[src/rtl/pci_arbiter.sv]
// Central PCI bus arbiter: round-robin grant sharing, bus parking on a fixed slot,
// and revocation of grants that are never used. Every grant change passes through DEAD.
module pci_arbiter #(
  parameter int unsigned NREQ          = 4,
  parameter int unsigned PARK          = 0,
  parameter int unsigned START_TIMEOUT = 16
) (
  input  logic            PCI_CLK,
  input  logic            RESET,
  input  logic [NREQ-1:0] REQ_n,
  output logic [NREQ-1:0] GNT_n,
  input  logic            FRAME_n,
  input  logic            IRDY_n,
  output logic [2:0]      OWNER,
  output logic            BUS_IDLE,
  output logic            TIMEOUT_PULSE
);

  localparam int unsigned OW = 3;
  localparam int unsigned CW = 8;
  localparam logic [CW-1:0] TO_LAST = CW'(START_TIMEOUT - 1);

  typedef enum logic [1:0] {
    ST_DEAD,
    ST_GRANT,
    ST_BUSY
  } state_t;

  state_t            state_q, state_d;
  logic [OW-1:0]     owner_d;
  logic [OW-1:0]     ptr_q, ptr_d;
  logic [CW-1:0]     cnt_q, cnt_d;
  logic              revoked_q, revoked_d;
  logic              pulse_d;
  logic [NREQ-1:0]   gnt_n_d;

  logic [NREQ-1:0]   req;
  logic [NREQ-1:0]   owner_mask;
  logic              idle;
  logic              owner_req;
  logic              other_req;
  logic [OW-1:0]     winner;
  logic              found;
  int unsigned       idx;

  assign req        = ~REQ_n;
  assign idle       = FRAME_n & IRDY_n;
  assign owner_mask = NREQ'(1) << OWNER;
  assign owner_req  = |(req & owner_mask);
  assign other_req  = |(req & ~owner_mask);

  // Round-robin scan starting just after the pointer; the last owner has lowest priority
  always_comb begin
    winner = OW'(PARK);
    found  = 1'b0;
    idx    = 0;
    for (int unsigned k = 1; k <= NREQ; k++) begin
      idx = 32'(ptr_q) + k;
      if (idx >= NREQ) idx = idx - NREQ;
      if (!found && req[idx]) begin
        winner = OW'(idx);
        found  = 1'b1;
      end
    end
  end

  // Next-state, bookkeeping and registered-output values
  always_comb begin
    state_d   = state_q;
    owner_d   = OWNER;
    ptr_d     = ptr_q;
    cnt_d     = cnt_q;
    revoked_d = revoked_q;
    pulse_d   = 1'b0;
    gnt_n_d   = '1;

    case (state_q)
      ST_DEAD: begin
        state_d   = ST_GRANT;
        owner_d   = winner;
        ptr_d     = winner;
        cnt_d     = '0;
        revoked_d = 1'b0;
      end
      ST_GRANT: begin
        if (!FRAME_n) begin
          state_d = ST_BUSY;
        end else if (idle && !owner_req && (winner != OWNER)) begin
          state_d = ST_DEAD;
        end else if (idle && owner_req && (cnt_q >= TO_LAST)) begin
          state_d = ST_DEAD;
          pulse_d = 1'b1;
          ptr_d   = OWNER;
        end else if (idle && (cnt_q < TO_LAST)) begin
          cnt_d = cnt_q + CW'(1);
        end
      end
      ST_BUSY: begin
        // Pulling GNT# lets the master's latency timer end the burst early
        if (idle) begin
          state_d = ST_DEAD;
        end else if (other_req) begin
          revoked_d = 1'b1;
        end
      end
      default: begin
        state_d = ST_DEAD;
      end
    endcase

    if ((state_d == ST_GRANT) || ((state_d == ST_BUSY) && !revoked_d)) begin
      gnt_n_d = ~(NREQ'(1) << owner_d);
    end
  end

  always_ff @(posedge PCI_CLK) begin
    if (RESET) begin
      state_q       <= ST_DEAD;
      OWNER         <= OW'(PARK);
      ptr_q         <= OW'(PARK);
      cnt_q         <= '0;
      revoked_q     <= 1'b0;
      GNT_n         <= '1;
      BUS_IDLE      <= 1'b1;
      TIMEOUT_PULSE <= 1'b0;
    end else begin
      state_q       <= state_d;
      OWNER         <= owner_d;
      ptr_q         <= ptr_d;
      cnt_q         <= cnt_d;
      revoked_q     <= revoked_d;
      GNT_n         <= gnt_n_d;
      BUS_IDLE      <= idle;
      TIMEOUT_PULSE <= pulse_d;
    end
  end

endmodule

[config.mk]
export PLATFORM = ihp-sg13g2
export DESIGN_NAME = pci_arbiter
export DESIGN_NICKNAME = d
export VERILOG_FILES = /design/src/rtl/pci_arbiter.sv
export SDC_FILE = /design/constraint.sdc
export NUM_CORES = 1
export LEC_CHECK = 0
export BUFFER_PORTS_ARGS = -buffer_cell sg13g2_buf_1
export CAP_MARGIN = 40
export CORE_AREA = 18 18 89 92
export DETAILED_ROUTE_END_ITERATION = 16
export DIE_AREA = 0 0 107 110
export PLACE_DENSITY = 0.81
export SKIP_CTS_REPAIR_TIMING = 1
export SYNTH_ARGS = -nofsm -noshare
export SYNTH_HDL_FRONTEND = slang
export SYNTH_SLANG_ARGS = --single-unit
[constraint.sdc]
create_clock -name PCI_CLK -period 1.3 [get_ports PCI_CLK]
set_input_delay 0.13 -clock PCI_CLK [delete_from_list [all_inputs] [get_ports PCI_CLK]]
set_output_delay 0.13 -clock PCI_CLK [all_outputs]
set_load 0.05 [all_outputs]
Word level (Yosys, flattened, before mapping)
Cells that the tools add are included.

Bits in registers: 23. Bits of input ports: 8. Output and inout port bits: 9. Logic and storage cells: 109.

$add $sub $neg: 9. $lt $le $gt $ge: 10. Eq/ne operators: 10. Shift-type cells: 2. Muxes and demuxes: 38. Bitwise logic cells: 9. Reductions and logical operators: 23.

Operators with widths (number): less-than comparator 32 x 3 -> 1 bit, second input constant (4); 2-to-1 mux 32 bit (4); 2-to-1 mux 8 bit (4); 2-to-1 mux 3 bit (8); subtractor 4 x 3 -> 5 bit, second input constant (4); greater-or-equal comparator 4 x 3 -> 1 bit, second input constant (4); one-hot mux 8 bit (2 select lines) (1); NOT 4 bit (3); OR reduction 4 bit (3); 2-to-1 mux 1 bit (10); != test 2 bit, second input constant (5); logical AND 1 bit (9); adder 3 x 2 -> 4 bit, second input constant (2); adder 8 x 1 -> 8 bit, second input constant (1); AND 4 bit (2); binary-select mux 1 bit (select 2 bit) (4); greater-or-equal comparator 8 x 4 -> 1 bit, second input constant (1); less-than comparator 8 x 4 -> 1 bit, second input constant (1); 2-to-1 mux 2 bit (4); << shifter 1 x 3 -> 4 bit, first input constant (2); one-hot mux 2 bit (3 select lines) (1); one-hot mux 3 bit (2 select lines) (1); zero test 1 bit (5); AND reduction 5 bit (1); 13 further kinds (17).

Longest topological paths before layout
Gate-level depths: netlist (run 1).

Word-level depth: 25. Mapped depth: 8. Mapped depth without buffers: 7.

Worst setup path after synthesis (run 1)
OpenSTA, ideal clock, no wires.

Path kind: register to register. Start: reg OWNER[0]. End: reg GNT_n[0]. Library setup time: 137 ps. Data arrival time: 1134 ps. Data required time: 1163 ps. Path slack: 29 ps. Cell stages (with the launch flop): 8. Path buffers: 0. Clock period less this slack: 1271 ps. Path through: dfrbpq_1 > and2_1 > or3_1 > a21oi_1 > a21o_1 > or4_1 > nand3_1 > nand4_1.

Cells in the longest elaborated chain, start to end: 14. Elaborated cells on any way between the ends: 29. Those cells by class: eq/ne: 3; shift: 2; mux: 8; bitwise: 5; reduce/logical: 11.

RTL lines: start, declared (RTL line 14) `output logic [2:0] OWNER,`; start signal, assigned (RTL line 119) `OWNER <= OW'(PARK);`; start signal, assigned (RTL line 128) `OWNER <= owner_d;`; << shifter 1 x 3 -> 4 bit (RTL line 48) `assign owner_mask = NREQ'(1) << OWNER;`; AND 4 bit (RTL line 49) `assign owner_req = |(req & owner_mask);`; OR reduction 4 bit (RTL line 49); logical AND 1 bit / zero test 1 bit (equally long branches) (RTL line 90, 88); logical AND 1 bit, on equally long branches (RTL line 90, 88); 2-to-1 mux 2 bit / logical AND 1 bit (equally long branches) (RTL line 90, 88); 2-to-1 mux 2 bit (RTL line 88) `end else if (idle && !owner_req && (winner != OWNER)) begin`; 2-to-1 mux 2 bit (RTL line 86) `if (!FRAME_n) begin`; one-hot mux 2 bit (3 select lines) (RTL line 77) `case (state_q)`; == test 2 bit (RTL line 111) `if ((state_d == ST_GRANT) || ((state_d == ST_BUSY) && !revoked_d)) begin`; logical AND 1 bit (RTL line 111); logical OR 1 bit (RTL line 111); NOT 1 bit (no source line); OR reduction 2 bit (no source line); end signal, assigned (RTL line 132) `GNT_n <= gnt_n_d;`; end, declared (RTL line 11) `output logic [NREQ-1:0] GNT_n,`.

Parallel ways exist; a longest one is shown, timed or not. A chain may end at the register's enable or synchronous reset.

Worst setup path after layout (run 1)
Start: reg ptr_q[1]. End: reg cnt_q[6].

Cells in the longest elaborated chain, start to end: 19. Elaborated cells on any way between the ends: 41. Those cells by class: add/sub: 8; order compare: 4; eq/ne: 2; mux: 19; reduce/logical: 8.

RTL lines: start, declared (RTL line 31) `logic [OW-1:0] ptr_q, ptr_d;`; start signal, assigned (RTL line 120) `ptr_q <= OW'(PARK);`; start signal, assigned (RTL line 129) `ptr_q <= ptr_d;`; adder 3 x 1 -> 4 bit (RTL line 58) `idx = 32'(ptr_q) + k;`; subtractor 4 x 3 -> 5 bit / greater-or-equal comparator 4 x 3 -> 1 bit (equally long branches) (RTL line 59) `if (idx >= NREQ) idx = idx - NREQ;`; 2-to-1 mux 32 bit (RTL line 59); binary-select mux 1 bit (select 2 bit) (RTL line 60) `if (!found && req[idx]) begin`; 2-to-1 mux 1 bit (not written as such) (RTL line 60); 2-to-1 mux 1 bit (RTL line 60); zero test 1 bit (RTL line 60); logical AND 1 bit (RTL line 60); [... 3 more ...]; 2-to-1 mux 1 bit (RTL line 60); zero test 1 bit (RTL line 60); logical AND 1 bit (RTL line 60); 2-to-1 mux 3 bit (*) (RTL line 60); != test 3 bit (*) (RTL line 88); logical AND 1 bit (*) (RTL line 88); != test 2 bit (no source line) (*); AND reduction 5 bit (no source line) (*); end signal, assigned (RTL line 130) `cnt_q <= cnt_d;`; end, declared (RTL line 32) `logic [CW-1:0] cnt_q, cnt_d;`.

Every way passes the cells marked *; elsewhere a longest branch is shown, timed or not. The select of a mux whose other input is x is not followed.

==> results of run 1 <==
[sequential cells by signal, summed over array words and instances (netlist names)]
signal,flops
state_q,2
OWNER,3
TIMEOUT_PULSE,1
revoked_q,1
ptr_q,3
GNT_n,4
cnt_q,8
BUS_IDLE,1
[worst register-to-register path, delay by kind of cell (launching register included)]
family	cells	stage delay, ns
AO/OA/AOI/OAI	3	0.33
AND/OR/NAND/NOR	3	0.27
flip-flops	1	0.22
buffers and inverters	2	0.22
XOR/XNOR	1	0.19
[cell type report]
class                      instances  share of cell area [%]
multi-input combinational        131                    40.7
sequential                        23                    36.1
timing repair buffer              52                    12.3
tie                               23                    5.32
inverter                          17                    3.18
clock buffer                       5                    2.31
clock inverter                     1                   0.174
[cell usage in the layout (no fill, tap or decap)]
cell type and n:
inv_1 16, buf_4 5, a21oi_1 11, nand2_1 19, a21o_1 2, and2_1 5
o21ai_1 22, and3_1 3, or3_1 1, xnor2_1 3, nor2b_1 3, nand4_1 7
nor3_1 5, inv_2 1, nand2b_1 7, a21oi_2 2, buf_1 48, nand3_1 7
tiehi 23, nor2_1 16, nor4_1 5, nand3b_1 1, a221oi_1 1, or4_1 2
a22oi_1 4, nor4_2 4, inv_4 1, dfrbpq_2 2, dfrbpq_1 21, buf_2 4
nand2_2 1
[cells by family (layout without fill, tap and decap cells)]
| kind of cell | count (synthesis) | in the layout | synth area share, % |
|---|---|---|---|
| DFF | 23 | 23 | 45.4 |
| buffers and inverters | 21 | 75 | 5.19 |
| AOI/OAI and AO/OA | 42 | 42 | 16.1 |
| and+or+nand+nor | 86 | 86 | 31.3 |
| other | 1 | 23 | 0.292 |
| xor gates and xnor gates | 3 | 3 | 1.75 |
[per-layer routing]
| layer | vias up | global-route usage [%] | part of all wire [%] |
|---|---|---|---|
| Metal1 | 764 | - | - |
| Metal2 | 625 | 14.0 | 51 |
| Metal3 | 37 | 9.70 | 44 |
| Metal4 | 0 | 0 | 4.6 |
| Metal5 | - | 0 | 0 |
[per-stage QoR]
stage | TNS, ns | hold WS, ns | power (W)
2_1_floorplan | 0 | 0.234 | 0.00126
3_3_place_gp | -0.264 | 0.266 | 0.00136
3_5_place_dp | -0.658 | 0.271 | 0.00137
4_1_cts | -0.400 | 0.174 | 0.00166
5_1_grt | -1.26 | 0.178 | 0.00176
6_report | -0.159 | 0.171 | 0.00167
[power groups by stage]
stage / registers (W) / logic (W) / clock network (W)
final: 0.00102 / 0.000361 / 0.000287
after global placement: 0.00103 / 0.000332 / 0
after CTS: 0.00102 / 0.000340 / 0.000299
after detailed placement: 0.00103 / 0.000337 / 0
after floorplan: 0.00107 / 0.000188 / 0
after global routing: 0.00103 / 0.000402 / 0.000329
[final timing paths]
| kind | slack, ns | startpoint | endpoint |
|---|---|---|---|
| setup / recovery | -0.04 | ptr_q[1]$_SDFFE_PP0P_ | cnt_q[6]$_SDFFE_PP0P_ |
| hold / removal | 0.17 | RESET | state_q[0]$_SDFF_PP0_ |
| setup reg to reg | -0.04 | ptr_q[1]$_SDFFE_PP0P_ | cnt_q[6]$_SDFFE_PP0P_ |
| hold reg to reg | 0.29 | cnt_q[7]$_SDFFE_PP0P_ | cnt_q[7]$_SDFFE_PP0P_ |
==> impl_metrics.env, run 1 <==
export IMPL_status="complete, but fails checks"
export IMPL_violations="setup timing"
export IMPL_num_rows=19
export IMPL_clk_latency_ns=0.19
export IMPL_maxCapViolCount=0
export IMPL_pwr_share_seq_pct=61.3
export IMPL_synthFlopType="dfrbpq_1"
export IMPL_worst_slack_ns=-0.0373
export IMPL_syn_to_final_growth_pct=26.2
export IMPL_endpoint_kind="flip-flop"
export IMPL_critical_path_buf_inv_count=2
export IMPL_start_util_pct=49.0
export IMPL_finalSetupViolations=7
export IMPL_dp_worst_setup_slack_ns=-0.110
export IMPL_required_ns=1.37
export IMPL_peakVddDrop_v=0.00447
export IMPL_pwr_share_comb_pct=21.6
export IMPL_htree_levels=2
export IMPL_cts_root_buf="buf_4"
export IMPL_numCtsBuffers=5
export IMPL_grt_setup_unrepaired="true"
export IMPL_clock_skew_ns=0.00403
export IMPL_avgSynthCellArea_um2=14.1
export IMPL_hp_class="input port to flip-flop"
export IMPL_path_delay_family="compound AO/OA/AOI/OAI gates"
export IMPL_synth_seq_cells=23
export IMPL_yosysMostFrequentCell="dfrbpq_1"
export IMPL_criticalPathCategory="flip-flop to flip-flop"
export IMPL_num_antenna_cells=0
export IMPL_p_per_area_mw_per_mm2=534
export IMPL_synth_area_mm2=0.00248
export IMPL_cts_tree="built"
export IMPL_synth_warnings=1
export IMPL_max_freq_mhz=748
export IMPL_cp_common_cell="o21ai_1"
export IMPL_grt_pass1_wl_um=7680
export IMPL_finalMaxSlewViolations=0
export IMPL_p_switching_w=0.000406
export IMPL_p_int_w=0.00127
export IMPL_fillers=287
export IMPL_antenna_found_initial=0
export IMPL_syn_inst=176
export IMPL_cts_sinks=23
export IMPL_grt_usage_pct=5.84
export IMPL_arrival_ns=1.41
export IMPL_route_detailed_drc=0
export IMPL_design_area_mm2=0.00314
export IMPL_p_leak_nw=129
export IMPL_hpwl_um=3690
export IMPL_multiInputGateArea_mm2=0.00128
export IMPL_drt_pass1_iter_count=4
export IMPL_placed_area_mm2=0.00298
export IMPL_die_height_um=110
export IMPL_fin_crit_sh_pct=103
export IMPL_cp_slowest_stage_delay_ns=0.22
export IMPL_num_nets_final=261
export IMPL_critPathMaxFanout=6
export IMPL_dieWidth_um=107
export IMPL_start_kind="flip-flop"
export IMPL_wl_metal4_um=217
export IMPL_yosysTopAreaCell="dfrbpq_1"
export IMPL_rr_worst_depth=9
export IMPL_drv_fanout=0
export IMPL_utilization_pct=61.9
export IMPL_finalHoldViolations=0
export IMPL_grt_pass1_vias=1414
export IMPL_worstMarginPinSlew_ns=0.221
export IMPL_metal3_length_um=2060
export IMPL_grt_max_degree=9
export IMPL_clk_path_buf_depth=2
export IMPL_globalplace_congestion=0.448
export IMPL_synth_seq_area_share_pct=45.4
export IMPL_synthTopCellsByArea="dfrbpq_1 (45%), o21ai_1 (8.0%), nand2_1 (5.6%)"
export IMPL_drive_gt1_share_pct=7.94
export IMPL_routed_wl_um=4680
export IMPL_synth_top_area_share_pct=45.4
export IMPL_viasPerCell=5.66
export IMPL_dpl_cell_count=243
export IMPL_finalCriticalPeriod_ns=1.34
export IMPL_synth_distinct_cells=26
export IMPL_min_delay_path_depth=2
export IMPL_io_pins=17
export IMPL_vias=1426
export IMPL_crit_path_cell_trace="nand2b_1 > buf_1 > a22oi_1 > o21ai_1 > xnor2_1 > buf_2 > nor3_1 > o21ai_1 > and3_1"
export IMPL_post_drt_wl_per_cell_um=18.6
export IMPL_slowest_stage="dfrbpq_2"
export IMPL_regArea_mm2=0.00113
export IMPL_sw_frac_of_total_pct=24.3
export IMPL_dieArea_mm2=0.0118
export IMPL_io_buffers=16
export IMPL_drt_metal2_wl_um=2400
export IMPL_cp_depth=9
export IMPL_instances_no_fill=252
export IMPL_drt_iter0_markers=112
export IMPL_p_clk_share_pct=17.1
export IMPL_relSlewSlack_pct=91.2
export IMPL_overflow=0
export IMPL_core_region_area_mm2=0.00507
export IMPL_taps=0
export IMPL_clk_pin_slew_worst_paths_ns=0.04
export IMPL_detail_route_antenna_nets=0
export IMPL_yosys_top_cells_count="dfrbpq_1 (23), o21ai_1 (22), nand2_1 (19)"
Power figures use the tool's default switching activity.
==> inputs of run 2 (changes only) <==
- CORE_AREA: 18 18 89 92 -> 20 20 91 94
- DIE_AREA: 0 0 107 110 -> 0 0 111 114
==> impl_metrics.env, run 2 (same netlist as run 1, synthesis figures left out) <==
export IMPL_placed_area_mm2=0.00302
export IMPL_hp_class="input port to flip-flop"
export IMPL_hpwl_um=4020
export IMPL_p_int_w=0.00127
export IMPL_min_delay_path_depth=2
export IMPL_wl_metal4_um=376
export IMPL_dieArea_mm2=0.0127
export IMPL_io_buffers=16
export IMPL_viasPerCell=5.78
export IMPL_start_kind="flip-flop"
export IMPL_worst_slack_ns=-0.0689
export IMPL_metal3_length_um=2210
export IMPL_endpoint_kind="flip-flop"
export IMPL_max_freq_mhz=731
export IMPL_grt_usage_pct=5.80
export IMPL_min_from="RESET"
export IMPL_finalMaxSlewViolations=0
export IMPL_p_per_area_mw_per_mm2=540
export IMPL_timing_reg2reg_setup_slack_ns=-0.07
export IMPL_maxCapViolCount=0
export IMPL_violations="setup timing"
export IMPL_peakVddDrop_v=0.00377
export IMPL_clk_latency_ns=0.19
export IMPL_finalSetupViolations=10
export IMPL_clk_pin_slew_worst_paths_ns=0.05
export IMPL_cts_root_buf="buf_4"
export IMPL_relSlewSlack_pct=90.1
export IMPL_status="complete, but fails checks"
export IMPL_drive_gt1_share_pct=6.20
export IMPL_largest_register_ffs=8
export IMPL_die_height_um=114
export IMPL_drt_iter0_markers=104
export IMPL_p_leak_nw=114
export IMPL_numCtsBuffers=5
export IMPL_criticalPathCategory="flip-flop to flip-flop"
export IMPL_clk_path_buf_depth=2
export IMPL_grt_max_degree=9
export IMPL_hold_ws_ns=0.0687
export IMPL_start_util_pct=51.7
export IMPL_cts_sinks=23
export IMPL_grt_pass1_wl_um=8170
export IMPL_grt_pass1_vias=1434
export IMPL_drt_pass1_iter_count=4
export IMPL_dieWidth_um=111
export IMPL_timing_rr_end="cnt_q[1]$_SDFFE_PP0P_"
export IMPL_vias=1491
export IMPL_layout_common_cells="buf_1 (55), tiehi (23), dfrbpq_1 (22), o21ai_1 (22), nand2_1 (19)"
export IMPL_mostFrequentLayoutCell="buf_1"
export IMPL_grt_setup_unrepaired="true"
export IMPL_globalplace_congestion=0.487
export IMPL_p_clk_share_pct=17.8
export IMPL_design_area_mm2=0.00315
export IMPL_clock_skew_ns=0.00698
export IMPL_pwr_share_comb_pct=22.3
export IMPL_htree_levels=2
export IMPL_cts_tree="built"
export IMPL_arrival_ns=1.43
export IMPL_pwr_share_seq_pct=60.0
export IMPL_worstHoldEndpoint="state_q[1]$_SDFF_PP0_"
export IMPL_reg2reg_from="ptr_q[1]$_SDFFE_PP0P_"
export IMPL_sw_frac_of_total_pct=25.2
export IMPL_post_drt_wl_per_cell_um=19.8
export IMPL_fillers=256
export IMPL_finalHoldViolations=0
export IMPL_critPathMaxFanout=7
export IMPL_routed_wl_um=5120
export IMPL_route_detailed_drc=0
export IMPL_largest_register="cnt_q"
export IMPL_required_ns=1.37
export IMPL_syn_to_final_growth_pct=27.0
export IMPL_io_pins=17
export IMPL_fin_crit_sh_pct=105
export IMPL_utilization_pct=65.7
export IMPL_taps=0
export IMPL_detail_route_antenna_nets=0
export IMPL_rr_worst_depth=9
export IMPL_top_regs="cnt_q: 8 flops, GNT_n: 4 flops"
export IMPL_worstMarginPinSlew_ns=0.248
export IMPL_drv_fanout=0
export IMPL_core_region_area_mm2=0.00480
export IMPL_num_rows=18
export IMPL_num_nets_final=267
export IMPL_drt_metal2_wl_um=2530
export IMPL_overflow=0
export IMPL_num_antenna_cells=0
export IMPL_antenna_found_initial=0
export IMPL_p_switching_w=0.000429
export IMPL_finalCriticalPeriod_ns=1.37
run 2: cell count changes in the layout (fill, tap and decap cells not counted):
cell | previous run | this run
nor4_2 | 4 | 2
nor4_1 | 5 | 7
buf_1 | 48 | 55
buf_2 | 4 | 3
dfrbpq_2 | 2 | 1
dfrbpq_1 | 21 | 22
run 2: worst max path at each step:
stage / slack (ns) / cells past startpoint / startpoint / end
6_report: -0.07 / 9 / ptr_q[1]$_SDFFE_PP0P_ / cnt_q[1]$_SDFFE_PP0P_
2_1_floorplan: 0.03 / 7 / OWNER[0]$_SDFF_PP0_ / GNT_n[0]$_SDFF_PP1_
4_1_cts: -0.08 / 8 / ptr_q[1]$_SDFFE_PP0P_ / cnt_q[2]$_SDFFE_PP0P_
5_1_grt: -0.18 / 9 / ptr_q[1]$_SDFFE_PP0P_ / GNT_n[3]$_SDFF_PP1_
3_5_place_dp: -0.1 / 9 / REQ_n[3] / cnt_q[2]$_SDFFE_PP0P_
3_3_place_gp: -0.06 / 10 / REQ_n[3] / cnt_q[0]$_SDFFE_PP0P_
run 2: layout make-up:
| class | count | area [µm²] | share of cell area, % |
|---|---|---|---|
| clock buffers | 5 | 72.6 | 2.30 |
| multi-input cells | 131 | 1250 | 39.8 |
| flip-flops and latches | 23 | 1130 | 35.8 |
| tie cells | 23 | 167 | 5.29 |
| inverters | 17 | 99.8 | 3.16 |
| clock inverters | 1 | 5.44 | 0.173 |
| repair buffers | 58 | 426 | 13.5 |
run 2: metal layers:
metal	track usage (%)	share of wire, %
Metal4	0.197	7.3
Metal5	0	0
Metal2	15.3	49
Metal3	8.72	43
run 2: per-stage QoR:
| step | instances | setup TNS (ns) | worst slack [ns] | power, W |
|---|---|---|---|---|
| 2_1_floorplan | 198 | 0 | 0.0292 | 0.00126 |
| 3_3_place_gp | 250 | -0.433 | -0.0617 | 0.00138 |
| 3_5_place_dp | 250 | -0.698 | -0.0984 | 0.00138 |
| 4_1_cts | 256 | -0.425 | -0.0801 | 0.00169 |
| 5_1_grt | 258 | -1.73 | -0.175 | 0.00178 |
| 6_report | 258 | -0.482 | -0.0689 | 0.00170 |
run 2: worst max-delay path, cell delays in order (launching register included):
cell and delay [ns]:
dfrbpq_2 0.22, nor2_1 0.08, o21ai_1 0.07, a221oi_1 0.21
xnor2_1 0.14, buf_1 0.10, buf_1 0.07, or4_1 0.22
nand4_1 0.06, nand4_1 0.08
run 2: power by group through the flow:
stage               registers (W)  logic (W)  clock network [W]
finish                    0.00102   0.000379           0.000303
detailed placement        0.00103   0.000350                  0
floorplan                 0.00107   0.000188                  0
CTS                       0.00102   0.000352           0.000316
global placement          0.00103   0.000345                  0
global route              0.00102   0.000417           0.000339
==> inputs of run 3 (changes only) <==
==> constraint.sdc (replaced) <==
create_clock -name PCI_CLK -period 1.3 [get_ports PCI_CLK]
set_input_delay 0.065 -clock PCI_CLK [delete_from_list [all_inputs] [get_ports PCI_CLK]]
set_output_delay 0.065 -clock PCI_CLK [all_outputs]
set_load 0.05 [all_outputs]
==> impl_metrics.env, run 3 (same netlist as run 1, synthesis figures left out) <==
export IMPL_required_ns=1.36
export IMPL_drt_pass1_iter_count=4
export IMPL_detail_route_antenna_nets=0
export IMPL_dpl_cell_count=246
export IMPL_numCtsBuffers=5
export IMPL_finalHoldViolations=0
export IMPL_grt_pass1_vias=1419
export IMPL_design_area_mm2=0.00317
export IMPL_largest_register_ffs=8
export IMPL_htree_levels=2
export IMPL_route_detailed_drc=0
export IMPL_start_util_pct=51.7
export IMPL_drv_fanout=0
export IMPL_max_freq_mhz=697
export IMPL_num_nets_final=266
export IMPL_cts_sinks=23
export IMPL_drt_iter0_markers=173
export IMPL_dieArea_mm2=0.0127
export IMPL_viasPerCell=5.90
export IMPL_maxCapViolCount=0
export IMPL_finalCriticalPeriod_ns=1.44
export IMPL_top_regs="cnt_q: 8 flops, GNT_n: 4 flops"
export IMPL_cts_tree="built"
export IMPL_overflow=0
export IMPL_dieWidth_um=111
export IMPL_routed_wl_um=5260
export IMPL_core_region_area_mm2=0.00480
export IMPL_cts_root_buf="buf_4"
export IMPL_globalplace_congestion=0.484
export IMPL_taps=0
export IMPL_mostFrequentLayoutCell="buf_1"
export IMPL_num_antenna_cells=0
export IMPL_die_height_um=114
export IMPL_clk_pin_slew_worst_paths_ns=0.05
export IMPL_critPathMaxFanout=7
export IMPL_placed_area_mm2=0.00299
export IMPL_utilization_pct=66.1
export IMPL_grt_usage_pct=5.84
export IMPL_grt_max_degree=8
export IMPL_criticalPathCategory="flip-flop to flip-flop"
export IMPL_p_per_area_mw_per_mm2=536
export IMPL_violations="setup timing"
export IMPL_antenna_found_initial=0
export IMPL_grt_setup_unrepaired="true"
export IMPL_hpwl_um=4040
export IMPL_status="complete, but fails checks"
export IMPL_grt_pass1_wl_um=8220
export IMPL_clock_skew_ns=0.00728
export IMPL_syn_to_final_growth_pct=27.8
export IMPL_post_drt_wl_per_cell_um=20.5
export IMPL_vias=1516
export IMPL_crit_path_cell_trace="nand2b_1 > o21ai_1 > a221oi_1 > xnor2_1 > buf_1 > or4_1 > nand4_1 > nand4_1"
export IMPL_finalMaxSlewViolations=0
export IMPL_clk_path_buf_depth=2
export IMPL_finalSetupViolations=11
export IMPL_slowest_stage="or4_1"
export IMPL_layout_common_cells="buf_1 (56), tiehi (23), o21ai_1 (22), dfrbpq_1 (19), nand2_1 (19)"
export IMPL_peakVddDrop_v=0.00772
export IMPL_cp_common_cell="nand4_1"
export IMPL_instances_no_fill=257
export IMPL_timing_reg2reg_setup_slack_ns=-0.14
export IMPL_hp_class="input port to flip-flop"
export IMPL_arrival_ns=1.49
export IMPL_relSlewSlack_pct=90.6
export IMPL_p_leak_nw=111
export IMPL_clk_latency_ns=0.19
export IMPL_drive_gt1_share_pct=7.78
export IMPL_start_kind="flip-flop"
export IMPL_io_buffers=16
export IMPL_largest_register="cnt_q"
export IMPL_num_rows=18
export IMPL_fin_crit_sh_pct=110
export IMPL_worstMarginPinSlew_ns=0.235
export IMPL_power_w=0.00170
export IMPL_worst_slack_ns=-0.135
export IMPL_io_pins=17
export IMPL_cp_slowest_stage_delay_ns=0.24
export IMPL_endpoint_kind="flip-flop"
-- run 3: cell count changes in the layout (fill, tap and decap cells not counted), sizes merged --
cell | previous run | this run
buf | 63 | 62
-- run 3: routing by layer --
layer / GRT usage [%] / routed length [µm]
Metal4: 0.0393 / 382
Metal3: 8.32 / 2100
Metal2: 16.2 / 2780
Metal5: 0 / 0
-- run 3: worst max-delay path: cells and delay by family (launching register included) --
kind,cells,cell delay [ns]
simple gates,4,0.48
compound gates,2,0.28
flops,1,0.22
xor+xnor,1,0.20
buf+inv,1,0.12
-- run 3: per-stage QoR --
step                TNS [ns]  hold slack [ns]  worst slack, ns
floorplan                  0            0.169           0.0292
global placement      -0.257            0.256          -0.0626
detailed placement    -0.424            0.271          -0.0665
CTS                   -0.591           0.0652           -0.104
global route           -1.93           0.0857           -0.218
finish                -0.883           0.0772           -0.135
-- run 3: power breakdown --
group / internal (W) / total [W] / switching (W)
clock: 0.000144 / 0.000295 / 0.000151
sequential: 0.00100 / 0.00102 / 0.0000217
combinational: 0.000126 / 0.000381 / 0.000255
total: 0.00127 / 0.00170 / 0.000428
-- run 3: area by class of cell --
| cell class | count | area (µm²) |
|---|---|---|
| Multi-Input combinational cell | 131 | 1280 |
| Clock buffer | 5 | 72.6 |
| Clock inverter | 1 | 5.44 |
| Sequential cell | 23 | 1130 |
| Tie cell | 23 | 167 |
| Timing Repair Buffer | 57 | 415 |
| Inverter | 17 | 99.8 |
| Fill cell | 266 | 1630 |
-- run 3: final timing paths --
check / startpoint / endpoint / depth (start not counted)
hold reg to reg: cnt_q[7]$_SDFFE_PP0P_ / cnt_q[7]$_SDFFE_PP0P_ / 1
setup reg to reg: ptr_q[1]$_SDFFE_PP0P_ / cnt_q[1]$_SDFFE_PP0P_ / 8
hold / removal: RESET / state_q[1]$_SDFF_PP0_ / 2
setup / recovery: ptr_q[1]$_SDFFE_PP0P_ / cnt_q[1]$_SDFFE_PP0P_ / 8
